===== src/rtl/adsr_envelope.sv =====
// ADSR amplitude envelope: gate-driven attack/decay/sustain/release stepped on a programmable
// tick, scaling an unsigned 8-bit sample about the 128 mid-rail level.
module adsr_envelope #(
  parameter int unsigned prescale_width = 16
) (
  input  logic                      clk,
  input  logic                      reset,
  input  logic [7:0]                sample_in,
  input  logic                      gate,
  input  logic [prescale_width-1:0] tick_divider,
  input  logic [7:0]                attack_rate,
  input  logic [7:0]                decay_rate,
  input  logic [7:0]                sustain_level,
  input  logic [7:0]                release_rate,
  output logic [7:0]                sample_out,
  output logic [7:0]                envelope,
  output logic [2:0]                env_state,
  output logic                      active
);

  typedef enum logic [2:0] {
    StIdle    = 3'd0,
    StAttack  = 3'd1,
    StDecay   = 3'd2,
    StSustain = 3'd3,
    StRelease = 3'd4
  } state_e;

  state_e                    state_q, state_d;
  logic [prescale_width-1:0] cnt_q, cnt_d;
  logic                      gate_q;
  logic [7:0]                env_q, env_d;
  logic [7:0]                sample_out_q, sample_out_d;
  logic                      tick, rise, fall;
  logic [8:0]                env9, sus9, attack_step, decay_step, release_step;
  logic [8:0]                attack_sum, decay_diff, release_diff;
  logic signed [8:0]         centred;
  logic signed [15:0]        product;

  function automatic logic [8:0] step_of(logic [7:0] rate);
    return (rate == 8'd0) ? 9'd255 : {1'b0, rate};
  endfunction

  // Counter past a lowered divider keeps counting and wraps through its full width.
  assign tick  = (cnt_q == tick_divider);
  assign cnt_d = tick ? '0 : cnt_q + prescale_width'(1);

  assign rise = gate & ~gate_q;
  assign fall = ~gate & gate_q;

  assign env9         = {1'b0, env_q};
  assign sus9         = {1'b0, sustain_level};
  assign attack_step  = step_of(attack_rate);
  assign decay_step   = step_of(decay_rate);
  assign release_step = step_of(release_rate);
  assign attack_sum   = env9 + attack_step;
  assign decay_diff   = env9 - decay_step;
  assign release_diff = env9 - release_step;

  always_ff @(posedge clk) begin
    if (reset) begin
      state_q <= StIdle;
    end else begin
      state_q <= state_d;
    end
  end

  // Gate edges win over a coincident tick: the state moves and the envelope holds.
  always_comb begin
    state_d = state_q;
    env_d   = env_q;
    if (rise || fall) begin
      if (rise && (state_q == StIdle || state_q == StRelease)) begin
        state_d = StAttack;
      end else if (fall && (state_q inside {StAttack, StDecay, StSustain})) begin
        state_d = StRelease;
      end
    end else if (tick) begin
      unique case (state_q)
        StIdle: env_d = '0;
        StAttack: begin
          if (attack_sum >= 9'd255) begin
            env_d   = 8'd255;
            state_d = StDecay;
          end else begin
            env_d = attack_sum[7:0];
          end
        end
        StDecay: begin
          if ((env9 <= sus9 + decay_step) || (sus9 >= env9)) begin
            env_d   = sustain_level;
            state_d = StSustain;
          end else begin
            env_d = decay_diff[7:0];
          end
        end
        StSustain: env_d = sustain_level;
        StRelease: begin
          if (env9 <= release_step) begin
            env_d   = '0;
            state_d = StIdle;
          end else begin
            env_d = release_diff[7:0];
          end
        end
        default: begin
          env_d   = '0;
          state_d = StIdle;
        end
      endcase
    end
  end

  // Product spans -32640..32385, so 16 signed bits suffice and the shifted result fits 8.
  assign centred      = $signed({1'b0, sample_in} - 9'd128);
  assign product      = centred * $signed({1'b0, env_q});
  assign sample_out_d = 8'(product >>> 8) + 8'd128;

  always_ff @(posedge clk) begin
    if (reset) begin
      cnt_q        <= '0;
      gate_q       <= 1'b0;
      env_q        <= '0;
      sample_out_q <= 8'd128;
    end else begin
      cnt_q        <= cnt_d;
      gate_q       <= gate;
      env_q        <= env_d;
      sample_out_q <= sample_out_d;
    end
  end

  always_comb begin
    env_state  = state_q;
    active     = (state_q != StIdle);
    envelope   = env_q;
    sample_out = sample_out_q;
  end

endmodule


===== config.mk =====
export PLATFORM = asap7
export DESIGN_NAME = adsr_envelope
export DESIGN_NICKNAME = d
export VERILOG_FILES = /design/src/rtl/adsr_envelope.sv
export SDC_FILE = /design/constraint.sdc
export NUM_CORES = 1
export LEC_CHECK = 0
export BUFFER_PORTS_ARGS = -buffer_cell BUFx3_ASAP7_75t_R
export CORE_ASPECT_RATIO = 0.75
export CORE_MARGIN = 2
export CORE_UTILIZATION = 40
export CORNER = WC
export DETAILED_ROUTE_END_ITERATION = 8
export PLACE_DENSITY = 0.68
export SLEW_MARGIN = 20
export SYNTH_ARGS = -nofsm -noshare
export SYNTH_HDL_FRONTEND = slang
export SYNTH_SLANG_ARGS = --single-unit

===== constraint.sdc =====
# times in ps, capacitances in fF
create_clock -name clk -period 1721 [get_ports clk]
set_input_delay 172.1 -clock clk [delete_from_list [all_inputs] [get_ports clk]]
set_output_delay 172.1 -clock clk [all_outputs]
set_load 0.5 [all_outputs]

== After elaboration in Yosys (flattened, before gate mapping) ==
Cells that the tools add are included.
Storage, ports and cells
  register bits after elaboration: 36
  input bits: 59
  output and inout bits: 20
  logic and storage cells: 63
Operators by class
  add/sub/neg operators: 7
  multipliers: 1
  $lt $le $gt $ge: 4
  equal/unequal tests: 10
  multiplexer cells: 15
  bitwise operators: 5
  reduce and logical (&&, ||, !) cells: 16
Operators with widths (count)
  $mux 8: 6
  $pmux 8 s4: 1
  $logic_not 8->1: 3
  $mux 3: 7
  $add 8x8->9: 2
  $add 16x1->16 const B: 1
  $eq 16x16->1: 1
  $mul 9x9->16: 1
  $sub 8x8->8: 2
  $pmux 3 s4: 1
  $ge 9x8->1 const B: 1
  $le 8x9->1: 1
  $ne 3x2->1 const B: 3
  $sub 8x8->9 const B: 1
  $add 8x8->8 const B: 1
  $ge 8x8->1: 1
  $le 8x8->1: 1
  $eq 3x2->1 const B: 2
  $reduce_and 6->1: 1
  $reduce_bool 3->1: 2
  $reduce_or 2->1: 2
  $eq 3x1->1 const B: 1
  $eq 3x3->1 const B: 1
  $logic_not 3->1: 1
  8 further kinds: 14

== Depth between registers and ports, before layout ==
Gate-level depths: netlist (run 1).
  depth after elaboration: 9
  mapped depth: 24
  depth with buffers taken out: 21

== Least setup slack after synthesis (run 1) ==
No wires, ideal clock.
  path type: input -> register
  start: input port attack_rate[7]
  end: register state_q[1] (netlist: env_state[1])
  library setup time: 7.9 ps
  data arrival time: 1144.8 ps
  data required time: 1713.1 ps
  path slack: 568.3 ps
  cell stages on the path: 23
  buffers on the path: 2
  cell sequence: OR5x1 > OR3x1 > AO21x2 > OA211x2 > OA21x2 > AO21x1 > BUFx2 > MAJx2 > MAJx2 > INVx1 > FAx1 > INVx1 > FAx1 > OR3x1 > AOI21x1 > OA211x2 > NAND2x1 > AO221x1 > AND3x1 > NOR3x1 > AND2x2 > OA211x2 > BUFx6f
Between the ends
  longest elaborated chain between the ends: 6
RTL lines
  start: declaration: line 11  | input logic [7:0] attack_rate,
  $logic_not 8->1: line 41  | return (rate == 8'd0) ? 9'd255 : {1'b0, rate};
  $mux 8 *: line 41
  $add 8x8->9 *: line 56  | assign attack_sum = env9 + attack_step;
  $ge 9x8->1 *: line 82  | if (attack_sum >= 9'd255) begin
  $ne 3x2->1 (no line) *
  $reduce_and 6->1 (no line) *
  end signal: assignment: line 62  | state_q <= StIdle;
  end signal: assignment: line 64  | state_q <= state_d;
  end: declaration: line 29  | state_e state_q, state_d;
Every way passes the cells marked *; elsewhere a longest branch is shown, timed or not.
A chain may end at the register's enable or synchronous reset.

== Final worst setup path (run 1) ==
  start: register env_q[2] (netlist: envelope[2])
  end: register sample_out_q[3] (netlist: sample_out[3])
Between the ends
  longest elaborated chain between the ends: 2
RTL lines
  start: declaration: line 32  | logic [7:0] env_q, env_d;
  start signal: assignment: line 128  | env_q <= env_d;
  $mul 9x9->16: line 116  | assign product = centred * $signed({1'b0, env_q});
  $add 8x8->8: line 117  | assign sample_out_d = 8'(product >>> 8) + 8'd128;
  end signal: assignment: line 129  | sample_out_q <= sample_out_d;
  end: declaration: line 33  | logic [7:0] sample_out_q, sample_out_d;
Every way passes these cells.

==> metrics.yaml, run 1 <==
outcome: "completed"
whs_path_depth: 2
worstPathRequired_ps: 1784
die_y_microns: 17.31
ctsRootBufferMaster: "BUFx4"
dp_hpwl_microns: 1699
ios: 79
nets: 980
clock_sinks: 36
cts_resized: 0
insertion_delay_ps: 84
totalWireLength_microns: 2054
dieArea_sq_um: 376.4
port-buffer-count: 78
initial_utilization_pct: 41.28
peakVddDrop_v: 0.0004065
p_per_area_mw_per_mm2: 614.9
crit_fanout: 14
firstDrtPassIters: 6
whs_endpoint: "cnt_q[8]"
synth_area_sq_um: 94.48
critical_path.cell_chain: "INVx1, AND2x2, FAx1, INVx1, FAx1, INVx1, OA211x2, OR2x2, FAx1, AO21x1, OR5x1, AND3x1, AO32x1, OAI21x1, AOI221x1, OA21x2, OR4x1, OAI21x1"
setup-tns-final_ps: 0
drtIter0Drc: 177
skew_ps: 6.721
worstSetupPathType: "reg -> reg"
postCtsSetupRepairBufs: 0
gp_congestion: 0.5820
cts_tree: "done"
cts_buffers: 5
max_cap_violations: 0
use_m2_pct: 15.97
fin_crit_sh_pct: 71.80
fmax_mhz: 809.2
drc: 0
ant_nets: 0
hold_class: "reg -> reg"
utilization_pct: 44.57
reg2reg_depth: 18
ys_ff_latch: 36
clk_pin_slew_ps: 41
syn_to_final_growth_pct: 7.964
top_usage_layer: "M2"
slew_viol_final: 0
reg2reg_slack_ps: 485
core-area_sq_um: 228.8
diodes: 0
cp-end-kind: "flop"
grt_max_degree: 18
grt_pass1_vias: 6568
htreeDepth: 2
cpMaxStageDelayCell: "DFFHQNx1"
hp-start: "cnt_q[8]"
setup_viol: 0
synth_cell_type_count: 52
grt_util_m4_pct: 2.252
power_uw: 62.72
cts_max_path_buffers: 2
crit_arrival_ps: 1299
grt_pass1_wl_microns: 3332
layout_min_cycle_time_ps: 1236
drive_above_1_share_pct: 41.98
crit_path_max_incr_delay_ps: 166
worstMarginPinSlew_ps: 221.9
holdWs_ps: 106.4
synthCells: 821
track_usage_pct: 6.581
rows: 48
power.leakage_nw: 1363
via_count: 7117
final_hold_viol_count: 0
ys.flop_type: "DFFHQNx1"
reg2reg_to: "sample_out[3]"
die_w_microns: 21.75
wl_per_cell_microns: 2.133
synthArstFlopShare_pct: 0
syn_area_per_cell_sq_um: 0.1151
rsz0062_at_grt: "false"
ctsHoldBuffers: 0
yosysSeqAreaShare_pct: 11.11
yosys_warnings: 1
r2r-start: "envelope[2]"
use_m3_pct: 12.34
grt-ovfl-total: 0
via_per_inst: 7.390
start_kind: "flop"
syn-num-nets: 935
slew_headroom_pct: 30.65
synth_stat cells, drive strengths merged (2+ instances only):
| cell type | instances | share of area (%) |
|---|---|---|
| OR4 | 9 | 0.99 |
| AND5 | 3 | 0.37 |
| OR2 | 38 | 3.6 |
| NOR2 | 27 | 2.6 |
| AO31 | 3 | 0.74 |
| OA21 | 22 | 2.4 |
| XOR2 | 33 | 5.6 |
| OA31 | 10 | 2.3 |
| AO32 | 3 | 0.37 |
| AND3 | 36 | 3.3 |
| OR5 | 4 | 0.49 |
| XNOR2 | 40 | 6.9 |
| AO222 | 2 | 0.37 |
| OR3 | 32 | 3.0 |
| AOI21 | 16 | 2.0 |
| OA211 | 27 | 3.3 |
| AND4 | 19 | 2.1 |
| NOR3 | 6 | 1.2 |
| AOI221 | 3 | 0.65 |
| AOI211 | 4 | 0.74 |
| AO211 | 4 | 0.99 |
| NAND2 | 49 | 4.5 |
| FA | 55 | 12 |
| MAJ | 21 | 2.9 |
| AO21 | 37 | 3.5 |
| AOI22 | 3 | 0.46 |
| AND2 | 61 | 5.6 |
| DFFHQN | 36 | 11 |
| AO221 | 13 | 2.0 |
| INV | 134 | 6.3 |
| BUF | 43 | 4.0 |
| OAI21 | 20 | 2.5 |
| OA22 | 3 | 0.46 |
worst max-delay path, delay by kind of cell, from the launching register on:
| family | cells | cell delay (ps) |
|---|---|---|
| AOI/OAI and AO/OA | 7 | 340 |
| adders and majority gates | 3 | 252 |
| buffers and inverters | 3 | 178 |
| DFF | 1 | 166 |
| and+or+nand+nor | 5 | 273 |
per-stage QoR:
step / instances / setup slack (ps) / instance area, sq um
after floorplan: 821 / 568.3 / 94.48
after CTS: 963 / 500.6 / 102.0
after global placement: 955 / 516.8 / 100.5
after global routing: 963 / 425.7 / 102.0
after detailed placement: 955 / 506.2 / 100.5
final: 963 / 485.3 / 102.0
metal layers:
metal	up-vias	wire [microns]
M1	2711	-
M2	3956	827
M3	383	953
M4	65	206
M5	2	67
M6	0	0
M7	-	0
power by group:
part           leakage, nW  internal [mW]  switching, mW
registers             92.9         0.0200       0.000686
logic                 1240        0.00972        0.00955
clock network         29.8         0.0135        0.00791
area by class of cell:
class | count | area [sq um]
fillers | 1159 | 126.8
multi-input cells | 608 | 74.21
flip-flops and latches | 36 | 10.50
repair buffers | 81 | 7.042
inverters | 134 | 5.963
well taps | 96 | 2.799
clock buffers | 7 | 1.385
clock inverters | 1 | 0.1021
worst max path at each step:
stage | startpoint | to | slack, ps | depth (start not counted)
global route | envelope[2] | sample_out[3] | 426 | 18
global placement | envelope[3] | sample_out[3] | 517 | 16
CTS | envelope[2] | sample_out[3] | 501 | 18
finish | envelope[2] | sample_out[3] | 485 | 18
floorplan | attack_rate[7] | env_state[1] | 568 | 23
detailed placement | envelope[2] | sample_out[3] | 506 | 18
cells in the final DEF, fill, tap and decap left out, drive strengths merged, types with 4 or more instances in the layout:
master and instances:
NOR2 27, AO21 37, INV 135, BUF 88, OR2 38, AND4 19, AOI211 4, NAND2 49
OR4 9, OAI21 20, AOI21 16, NOR3 6, OR5 4, AO211 4, AND2 61, OR3 32
OA21 22, AO221 13, OA211 27, AND3 36, XNOR2 40, XOR2 33, MAJ 21, DFFHQN 36
OA31 10, FA 55
kinds of logic (layout without fill, tap and decap cells):
family	after synthesis	after routing	synth area share (%)
buffers and inverters	177	223	10.34
flip-flops	36	36	11.11
adder cells (fa/ha/maj)	76	76	14.80
AND/OR/NAND/NOR	285	285	27.95
AO/OA/AOI/OAI	174	174	23.35
XOR/XNOR	73	73	12.45
sequential cells by signal (all words and copies together) (netlist names):
| register | count |
|---|---|
| cnt_q | 16 |
| env_state | 3 |
| envelope | 8 |
| gate_q | 1 |
| sample_out | 8 |
No activity file was read; power rests on OpenSTA's default activity.
==> inputs of run 2 (changes only) <==
ABC_AREA = 1   (was default)
PLACE_DENSITY = 0.7   (was 0.68)
clock period = 1100 ps   (was 1721 ps; I/O delays follow)
==> run 2 against run 1 <==
Effect of this change:
- fmax grew 31%
- first-iteration DRC count shrank 12%
- utilization grew 0.16 points
- via count shrank 1.1%
- final area grew 3.4%
- area after synthesis grew 1.7%
- largest cell class unchanged
==> metrics.yaml, run 2 <==
max_cap_violations: 0  # unchanged
clock_sinks: 36  # unchanged
postCtsSetupRepairBufs: 0  # unchanged
worstPathRequired_ps: 1165  # was 1784 ps
layout_min_cycle_time_ps: 946.5  # was 1236 ps
power.leakage_nw: 1374  # was 1363 nW
peakVddDrop_v: 0.0003571  # was 0.0004065 V
rows: 49  # was 48
synthArstFlopShare_pct: 0  # unchanged
outcome: "completed"  # unchanged
clk_pin_slew_ps: 37  # was 41 ps
grt-ovfl-total: 0  # unchanged
synth_top_area_share_pct: 11.68  # was 11.88%
gp_congestion: 0.6044  # was 0.5820
cts_max_path_buffers: 2  # unchanged
drc: 0  # unchanged
via_count: 7041  # was 7117
synth_area_sq_um: 96.11  # was 94.48 sq um
crit_fanout: 14  # unchanged
syn_area_per_cell_sq_um: 0.1057  # was 0.1151 sq um
via_per_inst: 6.501  # was 7.390
route.m3.wl_microns: 866  # was 953 microns
die_w_microns: 21.90  # was 21.75 microns
firstDrtPassIters: 4  # was 6
yosysSeqAreaShare_pct: 10.92  # was 11.11%
port-buffer-count: 78  # unchanged
yosys_warnings: 1  # unchanged
skew_ps: 8.124  # was 6.721 ps
diodes: 0  # unchanged
start_kind: "flop"  # unchanged
crit_arrival_ps: 1011  # was 1299 ps
ant_nets: 0  # unchanged
drive_above_1_share_pct: 26.60  # was 41.98%
nets: 1098  # was 980
grt_pass1_vias: 6474  # was 6568
synth_cell_type_count: 40  # was 52
final_cell_mix: "194 x INVx1, 117 x NOR2x1, 98 x NAND2x1"  # was 129 x INVx1, 78 x BUFx3, 61 x AND2x2
die_y_microns: 17.42  # was 17.31 microns
cts_tree: "done"  # unchanged
slew_headroom_pct: 30.51  # was 30.65%
fin_crit_sh_pct: 86.05  # was 71.80%
grt_max_degree: 18  # unchanged
slew_viol_final: 0  # unchanged
drtIter0Drc: 156  # was 177
dp_hpwl_microns: 1727  # was 1699 microns
p_per_area_mw_per_mm2: 822.0  # was 614.9 mW/mm^2
grt_pass1_wl_microns: 3172  # was 3332 microns
syn-num-nets: 1023  # was 935
ios: 79  # unchanged
dieArea_sq_um: 381.6  # was 376.4 sq um
ctsHoldBuffers: 0  # unchanged
synth_area_leaders: "FAx1 12%, DFFHQNx1 11%, NOR2x1 11%"  # was FAx1 12%, DFFHQNx1 11%, XNOR2x2 6.1%
fmax_mhz: 1056  # was 809.2 MHz
final_common_cell: "INVx1"  # unchanged
core-area_sq_um: 235.8  # was 228.8 sq um
ys_ff_latch: 36  # unchanged
yosys.area.top_type: "FAx1"  # unchanged
wl_m4_microns: 222  # was 206 microns
rsz0062_at_grt: "false"  # unchanged
insertion_delay_ps: 85  # was 84 ps
power_uw: 86.69  # was 62.72 uW
largest_reg_flops: 16  # unchanged
ctsRootBufferMaster: "BUFx4"  # unchanged
initial_utilization_pct: 40.77  # was 41.28%
worstSetupPathType: "reg -> reg"  # unchanged
final_hold_viol_count: 0  # unchanged
setup-tns-final_ps: 0  # unchanged
cts_resized: 0  # unchanged
synthCells: 909  # was 821
ys.flop_type: "DFFHQNx1"  # unchanged
setup_viol: 0  # unchanged
cp-end-kind: "flop"  # unchanged
yosysMostFrequentCell: "INVx1"  # unchanged
synth_common_cells: "194 x INVx1, 117 x NOR2x1, 98 x NAND2x1"  # was 129 x INVx1, 61 x AND2x2, 55 x FAx1
htreeDepth: 2  # unchanged
syn_to_final_growth_pct: 9.724  # was 7.964%
totalWireLength_microns: 1972  # was 2054 microns
drt-m2-wl_microns: 807  # was 827 microns
top_register: "cnt_q"  # unchanged
wl_per_cell_microns: 1.821  # was 2.133 microns
cts_buffers: 5  # unchanged
worstMarginPinSlew_ps: 222.4  # was 221.9 ps
hold_class: "in -> reg"  # was reg -> reg
track_usage_pct: 6.317  # was 6.581%
## run 2: cell types whose count changed after synthesis, sizes merged, moves of 18 or more
cell and change:
XOR2 +24, OAI21 +20, BUF -20, XNOR2 -25, NAND2 +55, OR2 -32
OR3 -18, AND2 -27, AOI21 +43, INV +72, OA211 -27, NOR2 +95
## run 2: worst paths after layout
check | depth (start not counted) | startpoint | end | slack, ps
min | 2 | gate | gate_q | 58
min reg2reg | 1 | env_state[1] | env_state[1] | 95
max reg2reg | 18 | envelope[2] | sample_out[5] | 153
max | 18 | envelope[2] | sample_out[5] | 153
## run 2: area by class of cell
class / count / area [sq um]
well taps: 98 / 2.858
clock inverters: 1 / 0.1166
clock buffers: 7 / 0.8311
inverters: 206 / 9.317
repair buffers: 91 / 7.844
multi-input cells: 644 / 73.99
fillers: 1283 / 130.3
flip-flops and latches: 36 / 10.50
## run 2: worst max-delay path, stage by stage, from the launching register on
cell and delay [ps]:
DFFHQNx1 89, BUFx2 85, NOR2x1 54, XOR2x2 53, XOR2x2 52, FAx1 71
INVx1 32, FAx1 64, INVx1 30, FAx1 105, XOR2x2 70, INVx1 22
NOR2x1 27, INVx1 19, OAI21x1 35, AOI21x1 30, OA21x2 44, AND2x2 32
NOR2x1 16
## run 2: logic make-up (layout without fill, tap and decap cells)
group           count (synthesis)  after routing  share of synthesized area (%)
compound gates                180            180                          20.66
xor+xnor                       72             72                          12.08
fa+ha+maj                      61             61                          12.50
buf+inv                       229            305                          12.09
flops                          36             36                          10.92
simple gates                  331            331                          31.75
## run 2: per-stage QoR
step / hold slack [ps] / cell area [sq um] / utilization (%) / instances / setup WS (ps)
4_1_cts: 55.82 / 105.5 / 44.73 / 1083 / 156.4
3_5_place_dp: 94.58 / 104.5 / 44.33 / 1075 / 133.6
5_1_grt: 55.15 / 105.5 / 44.73 / 1083 / 98.27
2_1_floorplan: 87.72 / 96.11 / - / 909 / 128.9
3_3_place_gp: 94.60 / 104.3 / 44.24 / 1072 / 107.0
6_report: 57.93 / 105.5 / 44.73 / 1083 / 153.5
## run 2: where the power goes
group	total [mW]	internal, mW	switching, mW
logic	0.0318	0.0139	0.0166
registers	0.0316	0.0309	0.000588
clock network	0.0233	0.0113	0.0121
## run 2: layer usage
| layer | track usage, % | vias to the layer above | part of all wire (%) |
|---|---|---|---|
| M2 | 15.71 | 3765 | 41 |
| M5 | 1.575 | 0 | 3.8 |
| M6 | 0 | 0 | 0 |
| M4 | 1.921 | 68 | 11 |
| M7 | 0 | - | 0 |
| M1 | - | 2815 | - |
| M3 | 11.55 | 393 | 44 |
==> inputs of run 3 (changes only) <==
CORE_MARGIN = 1.2   (was 2)
==> run 3 against run 2 <==
Effect of this change:
- sequential share of layout area about the same
- sequential power about the same
- critical path depth decreased by 5
- utilization increased by 0.12 points
- critical path type unchanged
==> metrics.yaml, run 3 (same netlist as run 2, synthesis figures left out) <==
route.m3.wl_microns: 858  # was 866 microns
wl_m4_microns: 223  # was 222 microns
die_y_microns: 15.82  # was 17.42 microns
grt-ovfl-total: 0  # unchanged
drt-m2-wl_microns: 745  # was 807 microns
port-buffer-count: 78  # unchanged
drive_above_1_share_pct: 26.67  # was 26.60%
power.leakage_nw: 1379  # was 1374 nW
core-area_sq_um: 235.8  # unchanged
placed_area_sq_um: 104.5  # unchanged
worstMarginPinSlew_ps: 218.1  # was 222.4 ps
slew_viol_final: 0  # unchanged
final_cell_mix: "194 x INVx1, 117 x NOR2x1, 98 x NAND2x1"  # unchanged
skew_ps: 5.512  # was 8.124 ps
via_count: 7030  # was 7041
fillers: 1235  # was 1283
track_usage_pct: 7.400  # was 6.317%
die_w_microns: 20.30  # was 21.90 microns
crit_fanout: 10  # was 14
cts_tree: "done"  # unchanged
wl_per_cell_microns: 1.741  # was 1.821 microns
postCtsSetupRepairBufs: 0  # unchanged
ant_nets: 0  # unchanged
rows: 49  # unchanged
cp-end-kind: "flop"  # unchanged
nets: 1099  # was 1098
insertion_delay_ps: 84  # was 85 ps
fin_crit_sh_pct: 86.86  # was 86.05%
reg2reg_slack_ps: 145  # was 153 ps
slew_headroom_pct: 31.85  # was 30.51%
crit_arrival_ps: 1018  # was 1011 ps
rsz0062_at_grt: "false"  # unchanged
diodes: 0  # unchanged
initial_utilization_pct: 40.77  # unchanged
dp_hpwl_microns: 1656  # was 1727 microns
layout_min_cycle_time_ps: 955.5  # was 946.5 ps
drtIter0Drc: 160  # was 156
clock_sinks: 36  # unchanged
worstSetupPathType: "reg -> reg"  # unchanged
outcome: "completed"  # unchanged
hold_class: "in -> reg"  # unchanged
syn_to_final_growth_pct: 10.01  # was 9.724%
htreeDepth: 2  # unchanged
totalWireLength_microns: 1887  # was 1972 microns
peakVddDrop_v: 0.0004175  # was 0.0003571 V
ctsHoldBuffers: 0  # unchanged
grt_max_degree: 18  # unchanged
ios: 79  # unchanged
final_hold_viol_count: 0  # unchanged
worstPathRequired_ps: 1163  # was 1165 ps
largest_reg_flops: 16  # unchanged
firstDrtPassIters: 4  # unchanged
max_cap_violations: 0  # unchanged
dieArea_sq_um: 321.2  # was 381.6 sq um
final_common_cell: "INVx1"  # unchanged
fin_area_sq_um: 105.7  # was 105.5 sq um
setup-tns-final_ps: 0  # unchanged
start_kind: "flop"  # unchanged
grt_pass1_vias: 6664  # was 6474
ctsRootBufferMaster: "BUFx4"  # unchanged
via_per_inst: 6.485  # was 6.501
gp_congestion: 0.6056  # was 0.6044
fmax_mhz: 1047  # was 1056 MHz
p_per_area_mw_per_mm2: 868.3  # was 822.0 mW/mm^2
clk_pin_slew_ps: 36  # was 37 ps
setup_viol: 0  # unchanged
cts_resized: 0  # unchanged
top_register: "cnt_q"  # unchanged
grt_pass1_wl_microns: 3120  # was 3172 microns
cts_max_path_buffers: 2  # unchanged
drc: 0  # unchanged
cts_buffers: 5  # unchanged
-- run 3: cell types whose count changed in the layout (fill, tap and decap cells not counted), sizes merged --
cell,change
BUF,+1
-- run 3: critical path: stages, from the launching register on --
cell,delay (ps)
DFFHQNx1,174
XNOR2x1,78
NOR2x1,28
AO21x1,42
FAx1,143
BUFx2,60
BUFx2,35
BUFx2,32
FAx1,89
FAx1,118
XOR2x2,68
INVx1,17
AND2x2,34
NOR2x1,16
-- run 3: path summary, 6_finish.rpt --
kind | startpoint | end | cells after the start
worst max register to register | envelope[4] | sample_out[5] | 13
worst max-delay path | envelope[4] | sample_out[5] | 13
worst min-delay path | gate | gate_q | 2
worst min register to register | env_state[1] | env_state[1] | 1
-- run 3: power by group --
| part | switching (mW) | internal (mW) | total, mW |
|---|---|---|---|
| Clock | 0.0116 | 0.0168 | 0.0284 |
| Combinational | 0.0166 | 0.0139 | 0.0318 |
| Sequential | 0.000595 | 0.0309 | 0.0316 |
-- run 3: area by class of cell --
type	count	area (sq um)	area share (%)
repair buffers	92	7.844	7.419
flip-flops and latches	36	10.50	9.928
clock buffers	7	1.152	1.089
well taps	98	2.858	2.703
clock inverters	1	0.07290	0.06895
multi-input cells	644	73.99	69.98
inverters	206	9.317	8.811
-- run 3: metal layers --
metal | GRT usage (%) | share of wire, % | vias up
M2 | 18.16 | 39 | 3743
M4 | 2.012 | 12 | 63
M6 | 0 | 0 | 0
M7 | 0 | 0 | -
M5 | 1.503 | 3.2 | 0
M1 | - | - | 2817
M3 | 14.22 | 45 | 407
-- run 3: through the flow --
step	hold WS (ps)	utilization (%)	std cells	setup slack [ps]	power, mW
3_3_place_gp	96.89	44.24	1073	103.4	0.06443
6_report	58.45	44.85	1084	144.5	0.09181
3_5_place_dp	97.21	44.33	1076	118.4	0.06455
5_1_grt	53.44	44.85	1084	91.51	0.09461
4_1_cts	55.95	44.85	1084	135.8	0.09206
2_1_floorplan	87.72	-	909	128.9	0.05712
